$ cat src/rtl/serial_adder.sv
// serial_adder: bit-serial adder, one full-adder cell plus carry flop, LSB first
// Ports:
//   clk    - clock, all state updates on rising edge
//   reset  - synchronous active-high reset
//   start  - load request, accepted only in IDLE or DONE
//   a, b   - WIDTH-bit unsigned operands, captured on accepted start
//   ci     - carry-in, captured on accepted start
//   busy   - high while bits are being shifted through the adder cell
//   done   - one-cycle pulse when s/co hold a fresh result
//   s, co  - registered sum and carry-out, held until the next accepted start
//   ovf    - two's-complement overflow flag, only with SERIAL_ADDER_OVF_EN defined
module fa (
    input  logic a,
    input  logic b,
    input  logic ci,
    output logic s,
    output logic co
);
    assign s  = a ^ b ^ ci;
    assign co = (a & b) | (ci & (a ^ b));
endmodule

module serial_adder #(
    parameter int WIDTH = 4
) (
    input  logic             clk,
    input  logic             reset,
    input  logic             start,
    input  logic [WIDTH-1:0] a,
    input  logic [WIDTH-1:0] b,
    input  logic             ci,
    output logic             busy,
    output logic             done,
    output logic [WIDTH-1:0] s,
    output logic             co
`ifdef SERIAL_ADDER_OVF_EN
    ,
    output logic             ovf
`endif
);
    localparam int CW = $clog2(WIDTH) + 1;
    typedef enum logic [1:0] {IDLE, RUN, DONE} state_t;
    state_t           state_q;
    logic [WIDTH-1:0] sa_q, sb_q, s_q, s_d;
    logic [CW-1:0]    cnt_q;
    logic             c_q, co_q, busy_q, done_q;
    logic             s_bit, co_bit, last, load;
    fa u_fa (.a(sa_q[0]), .b(sb_q[0]), .ci(c_q), .s(s_bit), .co(co_bit));
    assign s_d  = {s_bit, s_q[WIDTH-1:1]};
    assign last = cnt_q == CW'(WIDTH - 1);
    // IDLE and DONE both accept a start, which is what makes back-to-back work
    assign load = start && state_q != RUN;
`ifdef SERIAL_ADDER_OVF_EN
    logic ovf_q;
    assign ovf = ovf_q;
    // carry into MSB is c_q before its update, carry out of MSB is co_bit
    always_ff @(posedge clk) begin
        if (reset || load)
            ovf_q <= 1'b0;
        else if (state_q == RUN && last)
            ovf_q <= c_q ^ co_bit;
    end
`endif
    always_ff @(posedge clk) begin
        if (reset) begin
            state_q <= IDLE;
            busy_q  <= 1'b0;
            done_q  <= 1'b0;
            s_q     <= '0;
            co_q    <= 1'b0;
            c_q     <= 1'b0;
            cnt_q   <= '0;
            sa_q    <= '0;
            sb_q    <= '0;
        end else if (state_q == RUN) begin
            s_q   <= s_d;
            sa_q  <= sa_q >> 1;
            sb_q  <= sb_q >> 1;
            c_q   <= co_bit;
            cnt_q <= cnt_q + 1'b1;
            if (last) begin
                co_q    <= co_bit;
                state_q <= DONE;
                busy_q  <= 1'b0;
                done_q  <= 1'b1;
            end
        end else begin
            done_q <= 1'b0;
            if (load) begin
                sa_q    <= a;
                sb_q    <= b;
                c_q     <= ci;
                cnt_q   <= '0;
                s_q     <= '0;
                co_q    <= 1'b0;
                busy_q  <= 1'b1;
                state_q <= RUN;
            end else begin
                busy_q  <= 1'b0;
                state_q <= IDLE;
            end
        end
    end
    assign busy = busy_q;
    assign done = done_q;
    assign s    = s_q;
    assign co   = co_q;
endmodule

$ cat config.mk
export PLATFORM = ihp-sg13g2
export DESIGN_NAME = serial_adder
export DESIGN_NICKNAME = d
export VERILOG_FILES = /design/src/rtl/serial_adder.sv
export SDC_FILE = /design/constraint.sdc
export NUM_CORES = 1
export LEC_CHECK = 0
export BUFFER_PORTS_ARGS = -buffer_cell sg13g2_buf_2
export CELL_PAD_IN_SITES_DETAIL_PLACEMENT = 1
export CELL_PAD_IN_SITES_GLOBAL_PLACEMENT = 1
export CORE_ASPECT_RATIO = 0.7
export CORE_UTILIZATION = 30
export DETAILED_ROUTE_END_ITERATION = 16
export PLACE_DENSITY_LB_ADDON = 0.15
export RECOVER_POWER = 100
export SLEW_MARGIN = 25
export SYNTH_ARGS = -nofsm -noshare
export SYNTH_HDL_FRONTEND = slang
export SYNTH_SLANG_ARGS = --single-unit
$ cat constraint.sdc
create_clock -name clk -period 0.8 [get_ports clk]
set_input_delay 0.04 -clock clk [delete_from_list [all_inputs] [get_ports clk]]
set_output_delay 0.04 -clock clk [all_outputs]
set_load 0.005 [all_outputs]
==> impl_results.md, run 1 <==
* Violated checks: negative setup slack
* Htree depth at 2
* Pwr dens at 878.4 nW/um^2
* Synthesized instance count at 106
* Clock latency on the worst-skew pair at 0.19 ns
* # DRC at 0
* Placed Instances at 151
* Pin count of the biggest net entering global routing at 9
* Die height at 100.3 um
* CP Max Fanout at 6
* CTS Buf Count at 5
* Synth unique cells at 21
* CP required at 0.87 ns
* CTS tree: done
* Port bufs at 18
* Clk sink count at 20
* Cell area after synthesis at 1827 sq um
* Final cell count without fillers at 167
* Peak supply drop at 0.007995 V
* Tmin final at 0.8016 ns
* Vias per cell at 5.108
* Max-fanout violation count at 0
* Setup Slack @ Placement at -0.03718 ns
* Post-synthesis sequential area ratio at 0.5362
* TAP cells at 0
* Worst hold slack at 0.03421 ns
* Synthesis-to-finish area growth at 32.17%
* CP Capture Type: register
* Vias in the first global route at 961
* Clk root buf: buf_4
* Worst setup path class: reg2reg
* Worst-Margin Slew at 0.1620 ns
* Initial antenna violation count at 0
* R2R cell count at 6
* Hold Crit Class: in2reg
* Remaining global-route overflow at 0
* Filler cells at 403
* Leak Pwr at 195.7 nW
* Clk pin slew, worst setup/hold paths at 0.04 ns
* Avg Cell Area, Syn at 17.24 sq um
* Drt first pass iters at 4
* Total Wirelength at 3667 um
* Initial Utilization at 0.3261
* Vias post-DR at 853
* Max Cap Viol at 0
* Nets at 181
* # hold bufs at CTS at 0
* Fmax at 1248 MHz
* GPL Wtd Cong at 0.4692
* Finish-stage setup viols at 1
* Outcome: finished with violations
* Die area at 12870 sq um
* Core area at 5603 sq um
* Clock Skews at 0.002781 ns
* N_diodes at 0
* Ratio of final minimum period to clock period at 1.002
* Post-route setup TNS at -0.001564 ns
* Starting DRC count in detailed routing at 14
* Share of layout cells above drive strength 1 at 0.2515
* HPWL Detailed at 2799 um
* Die Width at 128.3 um
* Yosys reg bits at 20
* Relative slew slack at 0.9354
* Hold Violations, Final at 0
* Arr. time, crit path at 0.87 ns
* Slew Viols, Final at 0
* Global Route Usage Sum at 0.04395
* Clk buf depth at 2
* Antenna Violating Nets Remaining at 0
* Startpoint types: register
* Fin worst setup slack at -0.001564 ns
* Synth warn at 1
* Worst Hold Depth at 2
* Core Util, Final at 0.4310
* RSZ-0062 raised after global routing: true
* FP Rows at 16
* Avg WL per Cell at 21.96 um
* First-pass GRT wire length at 5932 um
* # IOs at 19
[per-layer routing]
| metal | track usage | routed length [um] | up-vias |
|---|---|---|---|
| Metal4 | 0 | 26 | 0 |
| Metal3 | 0.06965 | 1617 | 6 |
| Metal5 | 0 | 0 | - |
| Metal2 | 0.1116 | 2023 | 370 |
| Metal1 | - | - | 477 |
[flip-flops by register name (all words and copies together), names as in the netlist]
register / count
s: 4
sa_q: 4
sb_q: 4
cnt_q: 3
state_q: 2
c_q: 1
co: 1
done: 1
[placed cells by master (no fill, tap or decap)]
cell type	Yosys	layout
nor2_1	16	16
nand2_2	0	4
xnor2_1	2	2
nand3_1	1	1
nor2_2	1	1
nand2b_2	0	1
mux2_1	5	5
dfrbpq_1	20	17
and2_1	2	2
nand2b_1	2	1
buf_8	2	4
nor3_2	0	2
nor2b_1	3	3
dfrbpq_2	0	3
nor2b_2	1	1
buf_1	2	23
nand2_1	8	4
nor3_1	12	10
a21oi_2	0	4
a21oi_1	13	9
o21ai_1	4	4
buf_2	1	17
tiehi	1	20
inv_1	2	2
buf_4	2	5
nand3b_1	6	6
[metrics by stage]
stage	power, mW	area [sq um]
floorplan	1.578	1965
global placement	1.633	2159
detailed placement	1.641	2159
CTS	2.109	2293
global route	2.219	2415
finish	2.121	2415
[timing repair]
item                       4_1_cts  5_1_grt
setup buffers                    6        7
resized for setup                4       19
setup endpoints to repair       11       15
pin swaps                        2        7
cloned                           0        0
[cells in the mapped netlist]
master | instances | area (sq um)
a21oi_1 | 13 | 117.9
and2_1 | 2 | 18.14
buf_1 | 2 | 14.52
buf_2 | 1 | 9.072
buf_4 | 2 | 29.03
buf_8 | 2 | 47.17
dfrbpq_1 | 20 | 979.8
inv_1 | 2 | 10.89
mux2_1 | 5 | 90.72
nand2_1 | 8 | 58.06
nand2b_1 | 2 | 18.14
nand3_1 | 1 | 9.072
nand3b_1 | 6 | 76.20
nor2_1 | 16 | 116.1
nor2_2 | 1 | 10.89
nor2b_1 | 3 | 27.22
nor2b_2 | 1 | 12.70
nor3_1 | 12 | 108.9
o21ai_1 | 4 | 36.29
tiehi | 1 | 7.258
xnor2_1 | 2 | 29.03
[power breakdown]
| part | switching (mW) | internal, mW |
|---|---|---|
| Sequential | 0.0203 | 1.41 |
| Clock | 0.224 | 0.230 |
| Combinational | 0.117 | 0.118 |
[worst max-delay path, stage by stage, from the launching register on]
cell	delay (ns)
dfrbpq_1	0.18
buf_2	0.08
nor2b_2	0.12
buf_2	0.12
buf_8	0.07
nand2_2	0.05
a21oi_2	0.06
[final cells by class]
| type | instances | area (sq um) | area share |
|---|---|---|---|
| clock buffers | 5 | 72.58 | 0.03005 |
| inverters | 2 | 10.89 | 0.004508 |
| flip-flops and latches | 20 | 985.2 | 0.4080 |
| repair buffers | 44 | 415.5 | 0.1721 |
| multi-input cells | 76 | 785.6 | 0.3253 |
| tie cells | 20 | 145.2 | 0.06011 |
[path summary, 6_finish.rpt]
path | slack [ns] | end | start
min | 0.03 | s[2] | reset
min reg2reg | 0.31 | done | done
max reg2reg | -0.002 | s[2] | state_q[1]
max | -0.002 | s[2] | state_q[1]
[cell families (layout without fill, tap and decap cells)]
logic type                after synthesis  after routing  synth area share
and+or+nand+nor                        52             52            0.2493
xor gates and xnor gates                2              2           0.01589
buffers and inverters                   9             51           0.06058
muxes                                   5              5           0.04965
other                                   1             20          0.003972
AOI/OAI and AO/OA                      17             17           0.08441
DFF                                    20             20            0.5362
(Power assumes the default switching activity.)
==> run 2: changes to the inputs <==
--- a/config.mk
+++ b/config.mk
@@ -16,4 +16,5 @@
 export SLEW_MARGIN = 25
 export SYNTH_ARGS = -nofsm -noshare
 export SYNTH_HDL_FRONTEND = slang
+export SYNTH_HIERARCHICAL = 1
 export SYNTH_SLANG_ARGS = --single-unit
==> constraint.sdc (replaced) <==
create_clock -name clk -period 0.8 [get_ports clk]
set_input_delay 0.16 -clock clk [delete_from_list [all_inputs] [get_ports clk]]
set_output_delay 0.16 -clock clk [all_outputs]
set_load 0.02 [all_outputs]
==> impl_results.md, run 2 <==
* Tmin final at 0.7724 ns (was 0.8016 ns)
* Startpoint types: register (unchanged)
* Metal3 WL at 1583 um (was 1617 um)
* Area contributors post-synth: dfrbpq_1 (52%), mux2_1 (7.7%), nor2_1 (6.9%), a21oi_1 (5.7%), nor3_1 (4.8%) (was dfrbpq_1 (54%), a21oi_1 (6.5%), nor2_1 (6.4%), nor3_1 (6.0%), mux2_1 (5.0%))
* Min-Delay Endpoint: sa_q[3] (was s[2])
* RSZ-0062 raised after global routing: true (unchanged)
* Area occupied by multi-input gates at 887.2 sq um (was 785.6 sq um)
* Die height at 101.5 um (was 100.3 um)
* Slew Viols, Final at 0 (unchanged)
* First-pass GRT wire length at 5853 um (was 5932 um)
* Clk buf depth at 2 (unchanged)
* Worst-Margin Slew at 0.1449 ns (was 0.1620 ns)
* Clock latency on the worst-skew pair at 0.19 ns (about the same)
* Fmax at 1295 MHz (was 1248 MHz)
* Leak Pwr at 224.8 nW (was 195.7 nW)
* Remaining global-route overflow at 0 (unchanged)
* Vias in the first global route at 908 (was 961)
* Synthesized instance count at 106 (unchanged)
* # IOs at 19 (unchanged)
* Relative slew slack at 0.9422 (was 0.9354)
* Pin count of the biggest net entering global routing at 9 (unchanged)
* TAP cells at 0 (unchanged)
* Cell area after synthesis at 1896 sq um (was 1827 sq um)
* Placed Instances at 150 (was 151)
* Total Wirelength at 3543 um (was 3667 um)
* Post-route setup TNS at 0 ns (was -0.001564 ns)
* WL Metal2 at 1958 um (was 2023 um)
* Vias post-DR at 836 (was 853)
* Clk sink count at 20 (unchanged)
* Initial Utilization at 0.3120 (was 0.3261)
* Worst setup path class: reg2reg (unchanged)
* R2R Path Start: state_q[0] (was state_q[1])
* Worst Hold Depth at 3 (was 2)
* Vias per cell at 5.325 (was 5.108)
* Fin worst setup slack at 0.02756 ns (was -0.001564 ns)
* CP required at 0.86 ns (was 0.87 ns)
* Htree depth at 2 (unchanged)
* R2R cell count at 4 (was 6)
* Clk root buf: buf_4 (unchanged)
* Port bufs at 18 (unchanged)
* Avg WL per Cell at 22.57 um (was 21.96 um)
* Die area at 13200 sq um (was 12870 sq um)
* Starting DRC count in detailed routing at 40 (was 14)
* Share of layout cells above drive strength 1 at 0.3376 (was 0.2515)
* Hold Violations, Final at 0 (unchanged)
* Synthesis-to-finish area growth at 29.95% (was 32.17%)
* CTS Buf Count at 5 (unchanged)
* Post-route cell area at 2464 sq um (was 2415 sq um)
* CP Capture Type: register (unchanged)
* CTS tree: done (unchanged)
* N_diodes at 0 (unchanged)
* HP Start: a[3] (was reset)
* Finish-stage setup viols at 0 (was 1)
* Avg Cell Area, Syn at 17.89 sq um (was 17.24 sq um)
* Synth unique cells at 20 (was 21)
* Clock Skews at 0.004194 ns (was 0.002781 ns)
* Most frequent cells in the layout: tiehi (20), dfrbpq_1 (18), buf_2 (18), nor2_1 (13), buf_1 (11) (was buf_1 (23), tiehi (20), dfrbpq_1 (17), buf_2 (17), nor2_1 (16))
* Nets at 171 (was 181)
* Ys flop type: dfrbpq_1 (unchanged)
* Commonest cells post-synth: dfrbpq_1 (20), nor2_1 (18), a21oi_1 (12) (was dfrbpq_1 (20), nor2_1 (16), a21oi_1 (13))
* Synth warn at 4 (was 1)
* Filler cells at 428 (was 403)
* DP Area at 2239 sq um (was 2159 sq um)
* Antenna Violating Nets Remaining at 0 (unchanged)
* Max Cap Viol at 0 (unchanged)
* GPL Wtd Cong at 0.4600 (was 0.4692)
* CP Max Fanout at 4 (was 6)
* Slack of the worst reg-to-reg path at 0.03 ns (was -0.002 ns)
* Clk pin slew, worst setup/hold paths at 0.04 ns (about the same)
* Most frequent cell after synthesis: dfrbpq_1 (unchanged)
* Global Route Usage Sum at 0.04063 (was 0.04395)
* Drt first pass iters at 3 (was 4)
* Final cell count without fillers at 157 (was 167)
* Metal4 wire len at 2 um (was 26 um)
* Core area at 6076 sq um (was 5603 sq um)
* Synth top area share at 0.5167 (was 0.5362)
* Setup Slack @ Placement at -0.04449 ns (was -0.03718 ns)
* Pwr dens at 873.9 nW/um^2 (was 878.4 nW/um^2)
* Outcome: complete, no violations (was finished with violations)
* HPWL Detailed at 2626 um (was 2799 um)
* Post-synthesis sequential area ratio at 0.5167 (was 0.5362)
* Yosys reg bits at 20 (unchanged)
* Arr. time, crit path at 0.84 ns (was 0.87 ns)
* Leading area contributor after synthesis: dfrbpq_1 (unchanged)
* Initial antenna violation count at 0 (unchanged)
* Commonest non-fill, non-tap cell in the layout: tiehi (was buf_1)
* # hold bufs at CTS at 0 (unchanged)
* Die Width at 130.0 um (was 128.3 um)
* Max-fanout violation count at 0 (unchanged)
* Reg-to-Reg End: state_q[0] (was s[2])
* FF/Latch Area at 983.4 sq um (was 985.2 sq um)
* Ratio of final minimum period to clock period at 0.9655 (was 1.002)
* Hold Crit Class: in2reg (unchanged)
* Peak supply drop at 0.004090 V (was 0.007995 V)
* FP Rows at 17 (was 16)
* # DRC at 0 (unchanged)
## run 2: layout make-up
cell class                      count  share of cell area
Clock buffer                        5             0.02946
Multi-Input combinational cell     77              0.3601
Timing Repair Buffer               35              0.1524
Sequential cell                    20              0.3991
Tie cell                           20             0.05891
## run 2: worst max-delay path, cell delays in order (launching register included)
cell	delay (ns)
dfrbpq_2	0.20
nor2b_2	0.18
buf_2	0.13
nor2_1	0.05
nor3_2	0.08
## run 2: where the power goes
group	total [mW]	internal (mW)	switching (mW)
Combinational	0.257	0.132	0.125
Sequential	1.43	1.41	0.0227
Clock	0.464	0.230	0.233
Total	2.15	1.77	0.381
## run 2: how the worst max path moves through the flow
stage / start / end / depth (start not counted)
6_report: state_q[0] / state_q[0] / 4
5_1_grt: state_q[0] / cnt_q[0] / 4
4_1_cts: state_q[0] / s[2] / 4
3_3_place_gp: state_q[1] / sa_q[2] / 4
2_1_floorplan: state_q[0] / co / 4
3_5_place_dp: state_q[0] / sb_q[2] / 4
## run 2: layer usage
metal   GRT usage  up-vias  share of wire
Metal1          -      456              -
Metal2     0.1054      378           0.55
Metal3    0.06281        2           0.45
Metal4          0        0        0.00056
Metal5          0        -              0
## run 2: metrics by stage
stage	hold WS, ns	utilization	total power, mW
2_1_floorplan	0.2794	-	1.598
6_report	0.1508	0.4055	2.153
3_3_place_gp	0.2866	0.3685	1.656
5_1_grt	0.1337	0.4055	2.253
4_1_cts	0.1435	0.3822	2.132
3_5_place_dp	0.2934	0.3685	1.660
## run 2: kinds of logic after synthesis
logic type,Yosys count,share of synthesized area
muxes,8,0.07656
AOI/OAI and AO/OA,14,0.06890
xor gates and xnor gates,3,0.02297
and+or+nand+nor,52,0.2469
other,1,0.003828
DFF,20,0.5167
buffers and inverters,8,0.06411
## run 2: repair_timing
action	4_1_cts	5_1_grt
setup endpoints to repair	10	16
resized for setup	3	26
pin swaps	0	6
setup buffers	0	2
==> run 3: changes to the inputs <==
--- a/config.mk
+++ b/config.mk
@@ -6,6 +6,7 @@
 export NUM_CORES = 1
 export LEC_CHECK = 0
 export BUFFER_PORTS_ARGS = -buffer_cell sg13g2_buf_2
+export CAP_MARGIN = 25
 export CELL_PAD_IN_SITES_DETAIL_PLACEMENT = 1
 export CELL_PAD_IN_SITES_GLOBAL_PLACEMENT = 1
 export CORE_ASPECT_RATIO = 0.7
@@ -16,5 +17,4 @@
 export SLEW_MARGIN = 25
 export SYNTH_ARGS = -nofsm -noshare
 export SYNTH_HDL_FRONTEND = slang
-export SYNTH_HIERARCHICAL = 1
 export SYNTH_SLANG_ARGS = --single-unit
==> impl_results.md, run 3 (synthesis gave the netlist of run 1 again) <==
* WL Metal2 at 2059 um (was 1958 um)
* CTS tree: done (unchanged)
* Total Wirelength at 3815 um (was 3543 um)
* Pin count of the biggest net entering global routing at 9 (unchanged)
* Core area at 5603 sq um (was 6076 sq um)
* Clk pin slew, worst setup/hold paths at 0.04 ns (about the same)
* Clock latency on the worst-skew pair at 0.19 ns (about the same)
* Startpoint types: register (unchanged)
* Ratio of final minimum period to clock period at 1.013 (was 0.9655)
* Arr. time, crit path at 0.87 ns (was 0.84 ns)
* Commonest non-fill, non-tap cell in the layout: buf_1 (was tiehi)
* Clk sink count at 20 (unchanged)
* Slew Viols, Final at 0 (unchanged)
* Vias post-DR at 877 (was 836)
* Max Cap Viol at 0 (unchanged)
* Die Width at 128.3 um (was 130.0 um)
* Clock Skews at 0.002796 ns (was 0.004194 ns)
* Placed Instances at 152 (was 150)
* Final cell count without fillers at 166 (was 157)
* Antenna Violating Nets Remaining at 0 (unchanged)
* Violated checks: negative setup slack
* Drt first pass iters at 4 (was 3)
* RSZ-0062 raised after global routing: true (unchanged)
* Pwr dens at 897.4 nW/um^2 (was 873.9 nW/um^2)
* Max-fanout violation count at 0 (unchanged)
* Worst setup path class: reg2reg (unchanged)
* Clk buf depth at 2 (unchanged)
* # IOs at 19 (unchanged)
* Slack of the worst reg-to-reg path at -0.01 ns (was 0.03 ns)
* Port bufs at 18 (unchanged)
* CP Max Fanout at 6 (was 4)
* Vias per cell at 5.283 (was 5.325)
* Finish-stage setup viols at 2 (was 0)
* FP Rows at 16 (was 17)
* Most frequent cells in the layout: buf_1 (26), tiehi (20), dfrbpq_1 (19), nor2_1 (13) (was tiehi (20), dfrbpq_1 (18), buf_2 (18), nor2_1 (13), buf_1 (11))
* Tmin final at 0.8102 ns (was 0.7724 ns)
* CP required at 0.86 ns (about the same)
* Fmax at 1234 MHz (was 1295 MHz)
* Starting DRC count in detailed routing at 45 (was 40)
* Initial Utilization at 0.3261 (was 0.3120)
* Hold Violations, Final at 0 (unchanged)
* Avg WL per Cell at 22.98 um (was 22.57 um)
* Clk root buf: buf_4 (unchanged)
* Htree depth at 2 (unchanged)
* Global Route Usage Sum at 0.04583 (was 0.04063)
* Remaining global-route overflow at 0 (unchanged)
* Metal4 wire len at 81 um (was 2 um)
* Relative slew slack at 0.9311 (was 0.9422)
* CTS Buf Count at 5 (unchanged)
* GPL Wtd Cong at 0.4698 (was 0.4600)
* Setup Slack @ Placement at -0.01905 ns (was -0.04449 ns)
* Hold Crit Class: in2reg (unchanged)
* TAP cells at 0 (unchanged)
* Worst hold slack at 0.1623 ns (was 0.1508 ns)
* Synthesis-to-finish area growth at 29.99% (was 29.95%)
* Die height at 100.3 um (was 101.5 um)
* Share of layout cells above drive strength 1 at 0.1867 (was 0.3376)
* First-pass GRT wire length at 6026 um (was 5853 um)
* CP Capture Type: register (unchanged)
* HPWL Detailed at 2842 um (was 2626 um)
* Outcome: finished with violations (was complete, no violations)
* Fin worst setup slack at -0.01015 ns (was 0.02756 ns)
* # hold bufs at CTS at 0 (unchanged)
* Die area at 12870 sq um (was 13200 sq um)
* Leak Pwr at 194.4 nW (was 224.8 nW)
* N_diodes at 0 (unchanged)
* Metal3 WL at 1674 um (was 1583 um)
* Peak supply drop at 0.009426 V (was 0.004090 V)
* Worst-Margin Slew at 0.1728 ns (was 0.1449 ns)
* Initial antenna violation count at 0 (unchanged)
* Nets at 180 (was 171)
* # DRC at 0 (unchanged)
* Vias in the first global route at 940 (was 908)
-- run 3: cell count changes in the layout (fill, tap and decap cells not counted), moves of 2 or more --
cell      before  now
nand2_1        3    8
nor3_1         3   11
and2_1         0    2
o21ai_1        1    4
nor3_2         8    1
a21oi_2        3    1
nand2_2        3    0
buf_2         18   12
a21oi_1        9   12
mux2_1         8    5
nand2b_1       3    1
inv_1          0    2
nor2b_1        5    3
buf_1         11   26
-- run 3: power by group --
group | switching, mW | total (mW) | internal [mW]
combinational | 0.122 | 0.241 | 0.118
sequential | 0.0193 | 1.43 | 1.41
clock | 0.233 | 0.463 | 0.230
-- run 3: repair_timing --
| action | CTS | global route |
|---|---|---|
| setup buffers | 3 | 6 |
| endpoints found under the setup margin | 10 | 16 |
| endpoints found under the hold margin | 0 | 0 |
| pin swaps | 2 | 4 |
| gates resized for setup | 2 | 12 |
-- run 3: through the flow --
stage | TNS [ns] | total power [mW] | utilization | instance area [sq um]
3_3_place_gp | 0 | 1.639 | 0.3867 | 2166
4_1_cts | -0.009566 | 2.120 | 0.4048 | 2268
3_5_place_dp | -0.07198 | 1.646 | 0.3867 | 2166
5_1_grt | -0.6606 | 2.222 | 0.4239 | 2375
6_report | -0.01618 | 2.131 | 0.4239 | 2375
2_1_floorplan | 0 | 1.582 | - | 1965
-- run 3: critical path, cell delays in order (launching register included) --
cell	delay (ns)
dfrbpq_2	0.19
nor2b_2	0.17
buf_1	0.10
nand3b_1	0.12
a21oi_2	0.09
-- run 3: worst paths after layout --
path               from       end  depth (start not counted)
max          state_q[0]  cnt_q[1]                          4
min               reset  cnt_q[2]                          3
max reg2reg  state_q[0]  cnt_q[1]                          4
min reg2reg        done      done                          2
-- run 3: final cells by class --
cell class	instances	area, sq um
fillers	418	3228
multi-input cells	76	758.4
tie cells	20	145.2
inverters	2	10.89
flip-flops and latches	20	981.6
clock buffers	5	72.58
repair buffers	43	406.4
-- run 3: routing by layer --
metal,GRT usage,share of wire,vias to the layer above
Metal1,-,-,471
Metal2,0.1200,0.54,394
Metal3,0.06993,0.44,12
Metal4,0,0.021,0
Metal5,0,0,-
